<file path="src/rtl/disaster_alert_scheduler.sv">
// Alarm persistence filter, pending latch and round-robin siren scheduler
// that sits behind the combinational disaster detector.
module disaster_alert_scheduler #(
  parameter int unsigned PERSIST   = 3,
  parameter int unsigned ON_TICKS  = 4,
  parameter int unsigned OFF_TICKS = 2,
  parameter int unsigned CNT_W     = 8
) (
  input  logic       clk,
  input  logic       rst_n,
  input  logic       tick,
  input  logic       flood_req,
  input  logic       cyclone_req,
  input  logic       earthquake_req,
  input  logic       tsunami_req,
  input  logic       ack,
  output logic       siren,
  output logic       alert_valid,
  output logic [1:0] alert_code,
  output logic [3:0] pending
);

  typedef enum logic [1:0] {IDLE, ANNOUNCE, GAP} state_t;

  localparam logic [CNT_W-1:0] PERSIST_C = CNT_W'(PERSIST);
  localparam logic [CNT_W-1:0] ON_C      = CNT_W'(ON_TICKS);
  localparam logic [CNT_W-1:0] OFF_C     = CNT_W'(OFF_TICKS);

  state_t           state_q, state_d;
  logic [CNT_W-1:0] cnt_q [4];
  logic [CNT_W-1:0] cnt_d [4];
  logic [3:0]       pend_q, pend_d;
  logic [CNT_W-1:0] timer_q, timer_d;
  logic [1:0]       cur_q, cur_d;
  logic [1:0]       last_q, last_d;
  logic [3:0]       req;
  logic             grant_found;
  logic [1:0]       grant_idx;

  assign req = {tsunami_req, earthquake_req, cyclone_req, flood_req};

  // Round-robin search starting just after the last served source.
  always_comb begin
    grant_found = 1'b0;
    grant_idx   = last_q;
    for (int k = 1; k <= 4; k++) begin
      if (!grant_found && pend_q[last_q + 2'(k)]) begin
        grant_found = 1'b1;
        grant_idx   = last_q + 2'(k);
      end
    end
  end

  // NOTE: every variable gets its default first so no path through the
  // case/if tree leaves one unassigned, which would infer a latch.
  always_comb begin
    state_d = state_q;
    cnt_d   = cnt_q;
    pend_d  = pend_q;
    timer_d = timer_q;
    cur_d   = cur_q;
    last_d  = last_q;

    if (tick) begin
      for (int i = 0; i < 4; i++) begin
        if (req[i]) begin
          if (cnt_q[i] < PERSIST_C) cnt_d[i] = cnt_q[i] + 1'b1;
          if (cnt_d[i] == PERSIST_C) pend_d[i] = 1'b1;
        end else begin
          cnt_d[i] = '0;
        end
      end
    end

    case (state_q)
      IDLE: begin
        if (grant_found) begin
          cur_d   = grant_idx;
          last_d  = grant_idx;
          timer_d = ON_C;
          state_d = ANNOUNCE;
        end
      end
      ANNOUNCE: begin
        // The acknowledge is applied after the filter so it wins over a
        // same-cycle qualification of the announced source.
        if (ack) begin
          pend_d[cur_q] = 1'b0;
          cnt_d[cur_q]  = '0;
          timer_d       = OFF_C;
          state_d       = GAP;
        end else if (tick) begin
          if (timer_q == CNT_W'(1)) begin
            timer_d = OFF_C;
            state_d = GAP;
          end else begin
            timer_d = timer_q - 1'b1;
          end
        end
      end
      GAP: begin
        if (tick) begin
          if (timer_q == CNT_W'(1)) state_d = IDLE;
          else                      timer_d = timer_q - 1'b1;
        end
      end
      default: state_d = IDLE;
    endcase
  end

  // NOTE: state uses non-blocking assignments so every register samples
  // pre-edge values regardless of statement order.
  always_ff @(posedge clk or negedge rst_n) begin
    if (!rst_n) begin
      state_q <= IDLE;
      pend_q  <= '0;
      timer_q <= '0;
      cur_q   <= 2'd0;
      last_q  <= 2'd3;
      // NOTE: the small filter counter array is reset because a stale
      // count would let a source qualify early after reset.
      for (int i = 0; i < 4; i++) cnt_q[i] <= '0;
    end else begin
      state_q <= state_d;
      pend_q  <= pend_d;
      timer_q <= timer_d;
      cur_q   <= cur_d;
      last_q  <= last_d;
      for (int i = 0; i < 4; i++) cnt_q[i] <= cnt_d[i];
    end
  end

  assign siren       = (state_q == ANNOUNCE);
  assign alert_valid = siren;
  assign alert_code  = cur_q;
  assign pending     = pend_q;

endmodule

</file>
<file path="config.mk">
export PLATFORM = asap7
export DESIGN_NAME = disaster_alert_scheduler
export DESIGN_NICKNAME = d
export VERILOG_FILES = /design/src/rtl/disaster_alert_scheduler.sv
export SDC_FILE = /design/constraint.sdc
export NUM_CORES = 1
export LEC_CHECK = 0
export ABC_AREA = 1
export CORE_MARGIN = 2.5
export CORE_UTILIZATION = 45
export CORNER = BC
export DETAILED_ROUTE_END_ITERATION = 8
export DONT_BUFFER_PORTS = 1
export PLACE_DENSITY_LB_ADDON = 0.05
export SETUP_SLACK_MARGIN = 5.0
export SYNTH_ARGS = -nofsm -noshare
export SYNTH_HDL_FRONTEND = slang
export SYNTH_SLANG_ARGS = --single-unit
export TNS_END_PERCENT = 50
</file>
<file path="constraint.sdc">
# times in ps, capacitances in fF
create_clock -name clk -period 217 [get_ports clk]
set_input_delay 10.85 -clock clk [delete_from_list [all_inputs] [get_ports clk]]
set_output_delay 10.85 -clock clk [all_outputs]
set_load 1 [all_outputs]
</file>
==> impl_metrics.toml, run 1 <==
[sta]
setup_slack_ps = 14.6
rsz0062_at_grt = "no"
setup_viol = 0
fin_tns_setup_ps = 0
fin_skew_ps = 5.03
drv_slew = 0
finalHoldViolCount = 3
worst_pin_slew_ps = 202
maxSlewHeadroom_pct = 36.8
final_min_period_over_clock_period_pct = 93.3
period_minus_slack_ps = 202
max_freq_ghz = 4.94
hold_ws_ps = -5.02

[global_route]
grt_max_degree = 51
grt_pass1_vias = 2605
grt_pass1_wl_mm = 1.19
overflow = 0
grt_usage_pct = 4.14

[routing]
first_pass_iters = 2
final_antenna_net_count = 0
route.final.wire_length_um = 706
drt-wirelength-per-cell_um = 1.51
drtIter0Drc = 76
num_vias = 2749
viasPerCell = 5.89
drcViolationCount = 0

[setup_path]
crit_path_start = "last_q[0]"
timing.rr.end = "timer_q[6]"
rrSetupSlack_ps = 15
cp_slowest_stage_delay_ps = 48
worstSetupPathType = "flop to flop"
regToRegStartpoint = "last_q[0]"
crit_fanout = 8
worst_setup_path_end_kind = "flop"
required_ps = 247
cp-start-kind = "flop"
timing.critical_path.mode_cell = "NAND2x1"
path_cells = "BUFx3 > NOR2x1 > INVx1 > NAND2x1 > INVx2 > NAND2x1 > NOR2x2 > AOI21x1 > NAND2x2 > OAI21x1"
cp.arrival_ps = 232
critPathSlowestCell = "DFFASRHQNx1"
r2r_cells = 10

[logic_synthesis]
synth_warnings = 1
ys.flop_type = "DFFASRHQNx1"
synth_compound_area_share_pct = 17.4
ys_seq_area_share_pct = 44.4
ys_ff_latch = 50
synth-simple-area-share_pct = 28.3
synth.distinct_cells = 25
netlist_area_sq_um = 42.7
synth_comb_area_leader = "simple AND/OR/NAND/NOR gates"
avgSynthCellArea_sq_um = 0.135
synth_xor_area_share_pct = 1.13
syn_inst = 316
synth_fa_ha_area_share_pct = 0
synthArstFlopShare_pct = 100

[final_layout]
area_growth_pct = 15.7
final_core_util_pct = 54.0
multi_input_area_sq_um = 20.1
regArea_sq_um = 19.0
nFillCells = 529
antennaDiodeCount = 0
drive_gt1_share_pct = 18.1
nets = 404

[floorplanning]
io_pins = 16
coreArea_sq_um = 91.3
rows = 35
dieArea_sq_um = 217
die_y_um = 14.7
die_x_um = 14.7
initial_core_util_pct = 46.7

[clock_tree]
cts_tree = "built"
htree_levels = 2
cts_buffers = 5
clk_latency_ps = 44
cts.sinks = 50
clk_pin_slew_worst_paths_ps = 36
cts.path.max_buffers = 2
cts_root_buffer = "BUFx2"

[placed_design]
port_buffers = 0
dp_hpwl_um = 532
place_ws_ps = 8.63
place_congestion = 0.527

[job]
drv_cap = 0

[power]
p_per_area_nw_per_um2 = 32300
ir_worst_vdd_v = 0.00990
p_leak_nw = 22.6

[run_status]
status = "complete, but fails checks"
violations = "hold timing"

[worst_hold_path]
hold_path_class = "input pin to asynchronous set/reset pin"
[stage by stage]
stage	hold WS [ps]	std cells	area, sq um	total power, mW
finish	-5.02	467	49.4	1.59
global route	0.346	467	49.4	1.67
CTS	1.45	465	49.1	1.59
detailed placement	-3.37	435	46.8	1.40
global placement	-3.78	435	46.8	1.39
floorplan	-14.9	365	44.8	1.31
[cell families after synthesis]
| family | Yosys count |
|---|---|
| other cells | 1 |
| xor+xnor | 3 |
| flops | 50 |
| compound gates | 64 |
| buf+inv | 71 |
| simple gates | 127 |
[cell usage in the layout (no fill, tap or decap)]
| master | n |
|---|---|
| INVx1 | 55 |
| DFFASRHQNx1 | 50 |
| TIEHIx1 | 50 |
| NAND2x1 | 45 |
| OAI21x1 | 37 |
| NOR2x1 | 24 |
| BUFx2 | 24 |
| AND3x1 | 22 |
| AOI21x1 | 13 |
| AO21x1 | 10 |
| BUFx3 | 10 |
| AND2x2 | 9 |
| INVx2 | 8 |
| NAND2x2 | 6 |
| AND4x1 | 5 |
| AOI211x1 | 4 |
| NOR2x2 | 3 |
| OR4x1 | 3 |
| OR2x2 | 3 |
| NOR3x1 | 3 |
| NAND3x1 | 3 |
| XOR2x2 | 3 |
| INVx3 | 2 |
| INVx4 | 2 |
| BUFx6f | 2 |
| OR3x1 | 1 |
[cell usage after synthesis, types with 2 or more instances]
library cell | number | area (sq um)
NAND3x1 | 3 | 0.481
NAND2x1 | 46 | 4.02
AND3x1 | 22 | 1.92
NOR2x2 | 2 | 0.292
BUFx2 | 5 | 0.365
DFFASRHQNx1 | 50 | 19.0
AO21x1 | 10 | 0.875
AOI211x1 | 4 | 0.700
NOR3x1 | 3 | 0.481
XOR2x2 | 3 | 0.481
OR2x2 | 3 | 0.262
INVx2 | 8 | 0.467
OAI21x1 | 37 | 4.32
OR4x1 | 3 | 0.306
NAND2x2 | 5 | 0.729
NOR2x1 | 25 | 2.19
AND4x1 | 5 | 0.510
INVx1 | 55 | 2.41
AOI21x1 | 13 | 1.52
AND2x2 | 9 | 0.787
[how the worst max path moves through the flow]
| stage | slack, ps | end | cells after the start |
|---|---|---|---|
| global placement | 11 | timer_q[5] | 8 |
| finish | 15 | timer_q[6] | 10 |
| CTS | 6 | timer_q[6] | 9 |
| detailed placement | 9 | timer_q[6] | 8 |
| floorplan | 24 | timer_q[0] | 9 |
| global route | 6 | timer_q[6] | 9 |
[flip-flops by register name, indices dropped and copies added, names as in the netlist]
register	cells
cnt_q	32
timer_q	8
pending	4
alert_code	2
last_q	2
state_q	2
[worst max-delay path: cells and delay by family, from the launching register on]
family | cells | cell delay [ps]
AO/OA/AOI/OAI | 2 | 29
buffers and inverters | 3 | 36
flip-flops | 1 | 48
AND/OR/NAND/NOR | 5 | 71
[final cells by class]
cell class | instances | share of cell area (%)
clock buffers | 5 | 0.738
clock inverters | 3 | 0.502
inverters | 64 | 5.97
multi-input cells | 194 | 40.7
flip-flops and latches | 50 | 38.4
well taps | 70 | 4.13
tie cells | 50 | 4.43
repair buffers | 31 | 5.17
[power by group]
group	total [mW]	leakage (nW)	switching (mW)	internal [mW]
registers	0.437	5.27	0.0781	0.358
logic	0.998	17.0	0.644	0.354
clock network	0.160	0.397	0.119	0.0412
total	1.59	22.6	0.841	0.753
[timing repair]
| item | 4_1_cts | 5_1_grt |
|---|---|---|
| pin swaps | 0 | 2 |
| hold buffers | 19 | 0 |
| resized for setup | 0 | 2 |
| endpoints found under the hold margin | 87 | 0 |
| setup buffers | 3 | 2 |
| setup endpoints to repair | 8 | 8 |
[metal layers]
layer	GRT usage, %	vias up	routed length (um)
M1	-	1098	-
M2	9.62	1565	297
M3	8.08	74	341
M4	1.38	12	50
M5	1.09	0	17
M6	0	0	0
M7	0	-	0
(Power assumes the default switching activity.)
==> run 2, diff against run 1 <==
--- a/config.mk
+++ b/config.mk
@@ -7,8 +7,9 @@
 export LEC_CHECK = 0
 export ABC_AREA = 1
 export CORE_MARGIN = 2.5
-export CORE_UTILIZATION = 45
+export CORE_UTILIZATION = 55
 export CORNER = BC
+export CTS_CLUSTER_SIZE = 8
 export DETAILED_ROUTE_END_ITERATION = 8
 export DONT_BUFFER_PORTS = 1
 export PLACE_DENSITY_LB_ADDON = 0.05
==> impl_metrics.toml, run 2 (synthesis gave the netlist of run 1 again) <==
[final_layout]
largest_reg_flops = 32
layout_common_cells = "55 x INVx1, 50 x DFFASRHQNx1, 50 x TIEHIx1, 46 x NAND2x1, 37 x OAI21x1"
regMostFlops = "cnt_q"
nFillCells = 407
final_core_util_pct = 66.9
antennaDiodeCount = 0
drive_gt1_share_pct = 17.0
final_common_cell = "INVx1"
nets = 401
fin_cells = 455
area_growth_pct = 14.8

[setup_path]
cp-start-kind = "flop"
regToRegStartpoint = "state_q[1]"
cp.arrival_ps = 234
critPathCapture = "timer_q[6]"
r2r_cells = 9
worstSetupPathType = "flop to flop"
worst_setup_path_end_kind = "flop"
rrSetupSlack_ps = 14
required_ps = 247
timing.rr.end = "timer_q[6]"
crit_path_start = "state_q[1]"
crit_fanout = 8

[routing]
final_antenna_net_count = 0
dr_wl_m4_um = 66
drtIter0Drc = 44
viasPerCell = 5.94
wl_m2_um = 262
route.final.wire_length_um = 681
num_vias = 2702
first_pass_iters = 2
top_layer = "M5"
drcViolationCount = 0
wl_m3_um = 340
drt-wirelength-per-cell_um = 1.50

[power]
ir_worst_vdd_v = 0.00883
comb_power_share_pct = 60.4
internal_power_mw = 0.792
p_seq_share_pct = 27.3
clock_power_share_pct = 12.4
swShare_pct = 50.9
p_per_area_nw_per_um2 = 32900
p_leak_nw = 22.6
switchingPower_mw = 0.820

[placed_design]
dp.cells = 427
port_buffers = 0
place_ws_ps = 12.5
place_congestion = 0.552
dp_hpwl_um = 520

[global_route]
grt_max_degree = 51
grt_pass1_vias = 2614
grt_pass1_wl_mm = 1.17
overflow = 0
grt_usage_pct = 4.52

[clock_tree]
cts_tree = "built"
cts.sinks = 50
htree_levels = 2
clk_latency_ps = 42
clk_pin_slew_worst_paths_ps = 31
cts_buffers = 5
cts_root_buffer = "BUFx2"
cts.path.max_buffers = 2

[floorplanning]
initial_core_util_pct = 58.3
io_pins = 16
dieArea_sq_um = 191
die_x_um = 13.8
rows = 31
die_y_um = 13.8
coreArea_sq_um = 73.2

[worst_hold_path]
hp-start = "ack"
hold_path_class = "input pin to flop"

[sta]
final_min_period_over_clock_period_pct = 93.8
period_minus_slack_ps = 203
hold_ws_ps = 2.29
rsz0062_at_grt = "no"
worst_pin_slew_ps = 173
setup_slack_ps = 13.5
maxSlewHeadroom_pct = 45.8
fin_skew_ps = 4.06
fin_tns_setup_ps = 0
finalHoldViolCount = 0
max_freq_ghz = 4.91
drv_slew = 0
setup_viol = 0

[run_status]
status = "finished, final reports clean"

[job]
drv_cap = 0
==> run 2: changes by cell type in the layout (fill, tap and decap cells not counted) <==
| cell | previous run | this run |
|---|---|---|
| INVx4 | 2 | 0 |
| BUFx12 | 0 | 2 |
| BUFx3 | 10 | 9 |
| NAND2x2 | 6 | 5 |
| BUFx6f | 2 | 1 |
| BUFx2 | 24 | 23 |
| INVx3 | 2 | 1 |
| NAND2x1 | 45 | 46 |
==> run 2: final cells by class <==
class / count / area, sq um / area share, %
Clock buffer: 7 / 0.831 / 1.70
Inverter: 64 / 2.95 / 6.01
Multi-Input combinational cell: 194 / 20.0 / 40.9
Sequential cell: 50 / 19.0 / 38.7
Tap cell: 62 / 1.81 / 3.69
Tie cell: 50 / 2.19 / 4.46
Timing Repair Buffer: 28 / 2.25 / 4.58
==> run 2: how the worst min path moves through the flow <==
stage	endpoint	slack, ps	cells past startpoint
after floorplan	last_q[0]	-15	0
after global routing	pending[3]	0.1	4
after global placement	last_q[1]	0.3	0
final	pending[2]	2	3
after CTS	alert_code[0]	0.3	1
after detailed placement	alert_code[0]	3	0
==> run 2: stage by stage <==
step / power (mW) / area [sq um]
3_3_place_gp: 1.38 / 46.5
5_1_grt: 1.69 / 49.0
2_1_floorplan: 1.31 / 44.8
6_report: 1.61 / 49.0
3_5_place_dp: 1.39 / 46.5
4_1_cts: 1.60 / 48.6
==> run 2: power by group through the flow <==
stage / combinational [mW] / clock [mW] / sequential, mW
floorplan: 0.865 / 0 / 0.445
global placement: 0.935 / 0 / 0.450
detailed placement: 0.939 / 0 / 0.450
CTS: 0.960 / 0.203 / 0.442
global route: 1.03 / 0.211 / 0.446
finish: 0.973 / 0.199 / 0.439
==> run 2: routing by layer <==
layer	vias up	track usage, %
M7	-	0
M6	0	0
M5	0	0.853
M4	16	1.86
M3	125	9.13
M2	1470	10.1
M1	1091	-
==> run 2: repair_timing <==
action	4_1_cts	5_1_grt
hold endpoints to repair	86	1
resized for setup	0	1
hold buffers	17	1
endpoints found under the setup margin	0	10
setup buffers	0	3
==> run 2: worst max-delay path, cell delays in order (launching register included) <==
cell	delay (ps)
DFFASRHQNx1	58
INVx3	13
NOR2x2	16
NAND2x2	13
NAND2x1	14
NAND2x1	15
INVx1	10
AOI21x1	17
NAND2x2	19
OAI21x1	14
==> run 3, diff against run 2 <==
--- a/config.mk
+++ b/config.mk
@@ -5,7 +5,7 @@
 export SDC_FILE = /design/constraint.sdc
 export NUM_CORES = 1
 export LEC_CHECK = 0
-export ABC_AREA = 1
+export ABC_AREA = 0
 export CORE_MARGIN = 2.5
 export CORE_UTILIZATION = 55
 export CORNER = BC
==> impl_metrics.toml, run 3 <==
[run_status]
status = "finished, final reports clean"

[final_layout]
regMostFlops = "cnt_q"
final_core_util_pct = 66.2
layout_common_cells = "50 x DFFASRHQNx1, 50 x TIEHIx1, 32 x NOR2x1, 27 x BUFx2, 24 x INVx1"
area_growth_pct = 14.8
antennaDiodeCount = 0
nets = 316
drive_gt1_share_pct = 21.7
largest_reg_flops = 32
nFillCells = 346

[setup_path]
required_ps = 247
regToRegStartpoint = "state_q[0]"
timing.rr.end = "timer_q[4]"
cp-start-kind = "flop"
crit_fanout = 8
r2r_cells = 5
cp.arrival_ps = 231
rrSetupSlack_ps = 16
worstSetupPathType = "flop to flop"
worst_setup_path_end_kind = "flop"
crit_path_start = "state_q[0]"
critPathCapture = "timer_q[4]"

[sta]
fin_tns_setup_ps = 0
fin_skew_ps = 5.20
max_freq_ghz = 4.98
maxSlewHeadroom_pct = 47.9
worst_pin_slew_ps = 167
finalHoldViolCount = 0
setup_viol = 0
period_minus_slack_ps = 201
drv_slew = 0
final_min_period_over_clock_period_pct = 92.5
setup_slack_ps = 16.2
rsz0062_at_grt = "no"

[routing]
wl_m3_um = 318
drt-wirelength-per-cell_um = 1.68
viasPerCell = 6.34
first_pass_iters = 4
num_vias = 2326
drtIter0Drc = 43
wl_m2_um = 234
drcViolationCount = 0
final_antenna_net_count = 0
route.final.wire_length_um = 616
dr_wl_m4_um = 47

[placed_design]
place_ws_ps = 17.9
dp_hpwl_um = 439
port_buffers = 0
place_congestion = 0.543

[global_route]
overflow = 0
grt_usage_pct = 4.36
grt_pass1_wl_mm = 1.03
grt_max_degree = 51
grt_pass1_vias = 2163

[worst_hold_path]
hold_path_class = "input pin to asynchronous set/reset pin"

[logic_synthesis]
synth_common_cells = "50 x DFFASRHQNx1, 32 x NOR2x1, 24 x INVx1, 19 x AND3x1, 13 x AND4x1"
netlist.area_leader.share_pct = 51.8
synth_warnings = 1
synthArstFlopShare_pct = 100
synth.distinct_cells = 32
syn_inst = 238
ys.flop_type = "DFFASRHQNx1"
netlist_area_sq_um = 36.6
avgSynthCellArea_sq_um = 0.154
synth_area_leader_cell = "DFFASRHQNx1"
synthTopCellsByArea = "DFFASRHQNx1 52%, NOR2x1 7.7%, AND3x1 4.5%"
synth_most_common_cell = "DFFASRHQNx1"
ys_seq_area_share_pct = 51.8
ys_ff_latch = 50

[floorplanning]
rows = 29
io_pins = 16
initial_core_util_pct = 57.7
die_y_um = 13.2
die_x_um = 13.2
coreArea_sq_um = 63.4
dieArea_sq_um = 173

[clock_tree]
htree_levels = 2
clk_latency_ps = 44
cts_root_buffer = "BUFx2"
cts.path.max_buffers = 2
cts_buffers = 5
cts.sinks = 50
cts_tree = "built"
clk_pin_slew_worst_paths_ps = 35

[power]
p_per_area_nw_per_um2 = 30100
p_leak_nw = 17.9
ir_worst_vdd_v = 0.00597

[job]
drv_cap = 0
run 3: changes by cell type after synthesis, moves of 8 or more:
cell / change
OR3x1: +10
NAND2x1: -36
INVx1: -31
INVx2: -8
OAI21x1: -34
OA21x2: +12
AND4x1: +8
run 3: power by group:
group	internal, mW	switching, mW	total, mW
logic	0.292	0.309	0.601
registers	0.377	0.117	0.494
clock network	0.0434	0.123	0.166
total	0.713	0.549	1.26
run 3: kinds of logic after synthesis:
logic type             Yosys count  synth area share [%]
AO/OA/AOI/OAI                   47                  14.9
XOR/XNOR                         2                 0.877
buffers and inverters           38                  6.30
flip-flops                      50                  51.8
other                            1                 0.120
AND/OR/NAND/NOR                100                  26.0
run 3: cell type report:
class                   count  area, sq um  share of cell area, %
flip-flops and latches     50         19.0                   45.2
multi-input cells         149         15.3                   36.4
tie cells                  50         2.19                   5.21
repair buffers             26         2.01                   4.80
well taps                  58         1.69                   4.03
inverters                  26         1.21                   2.88
clock buffers               5        0.365                  0.869
clock inverters             3        0.277                  0.660
run 3: worst min-delay path by stage:
stage,endpoint,depth (start not counted),start,slack (ps)
finish,cnt_q[24],2,rst_n,2
global placement,alert_code[0],0,rst_n,-2
CTS,state_q[1],3,tick,0.8
detailed placement,last_q[0],0,rst_n,-2
global route,timer_q[2],5,tick,2
floorplan,last_q[0],0,rst_n,-15
run 3: critical path: stages (launching register included):
cell and delay (ps):
DFFASRHQNx1 71, AND5x2 39, NOR2x1 10, OA211x2 32, INVx1 16, OA21x2 19
run 3: per-stage QoR:
| stage | power [mW] | std cells | hold WS, ps | area [sq um] |
|---|---|---|---|---|
| floorplan | 1.03 | 287 | -14.9 | 38.7 |
| CTS | 1.25 | 365 | 0.756 | 41.7 |
| global placement | 1.06 | 336 | -2.41 | 39.6 |
| global route | 1.31 | 367 | 2.46 | 42.0 |
| detailed placement | 1.06 | 336 | -2.27 | 39.6 |
| finish | 1.26 | 367 | 1.98 | 42.0 |
run 3: repair_timing:
action / in CTS / in global routing
setup buffers: 0 / 1
hold buffers: 21 / 1
endpoints found under the setup margin: 0 / 1
endpoints found under the hold margin: 92 / 1
gates resized for setup: 0 / 0
run 3: per-layer routing:
metal  up-vias  part of all wire (%)  global-route usage [%]
M4          21                   7.6                    1.58
M1         898                     -                       -
M5           0                   2.6                    1.15
M6           0                     0                       0
M3         105                    52                    8.87
M7           -                     0                       0
M2        1302                    38                    9.49
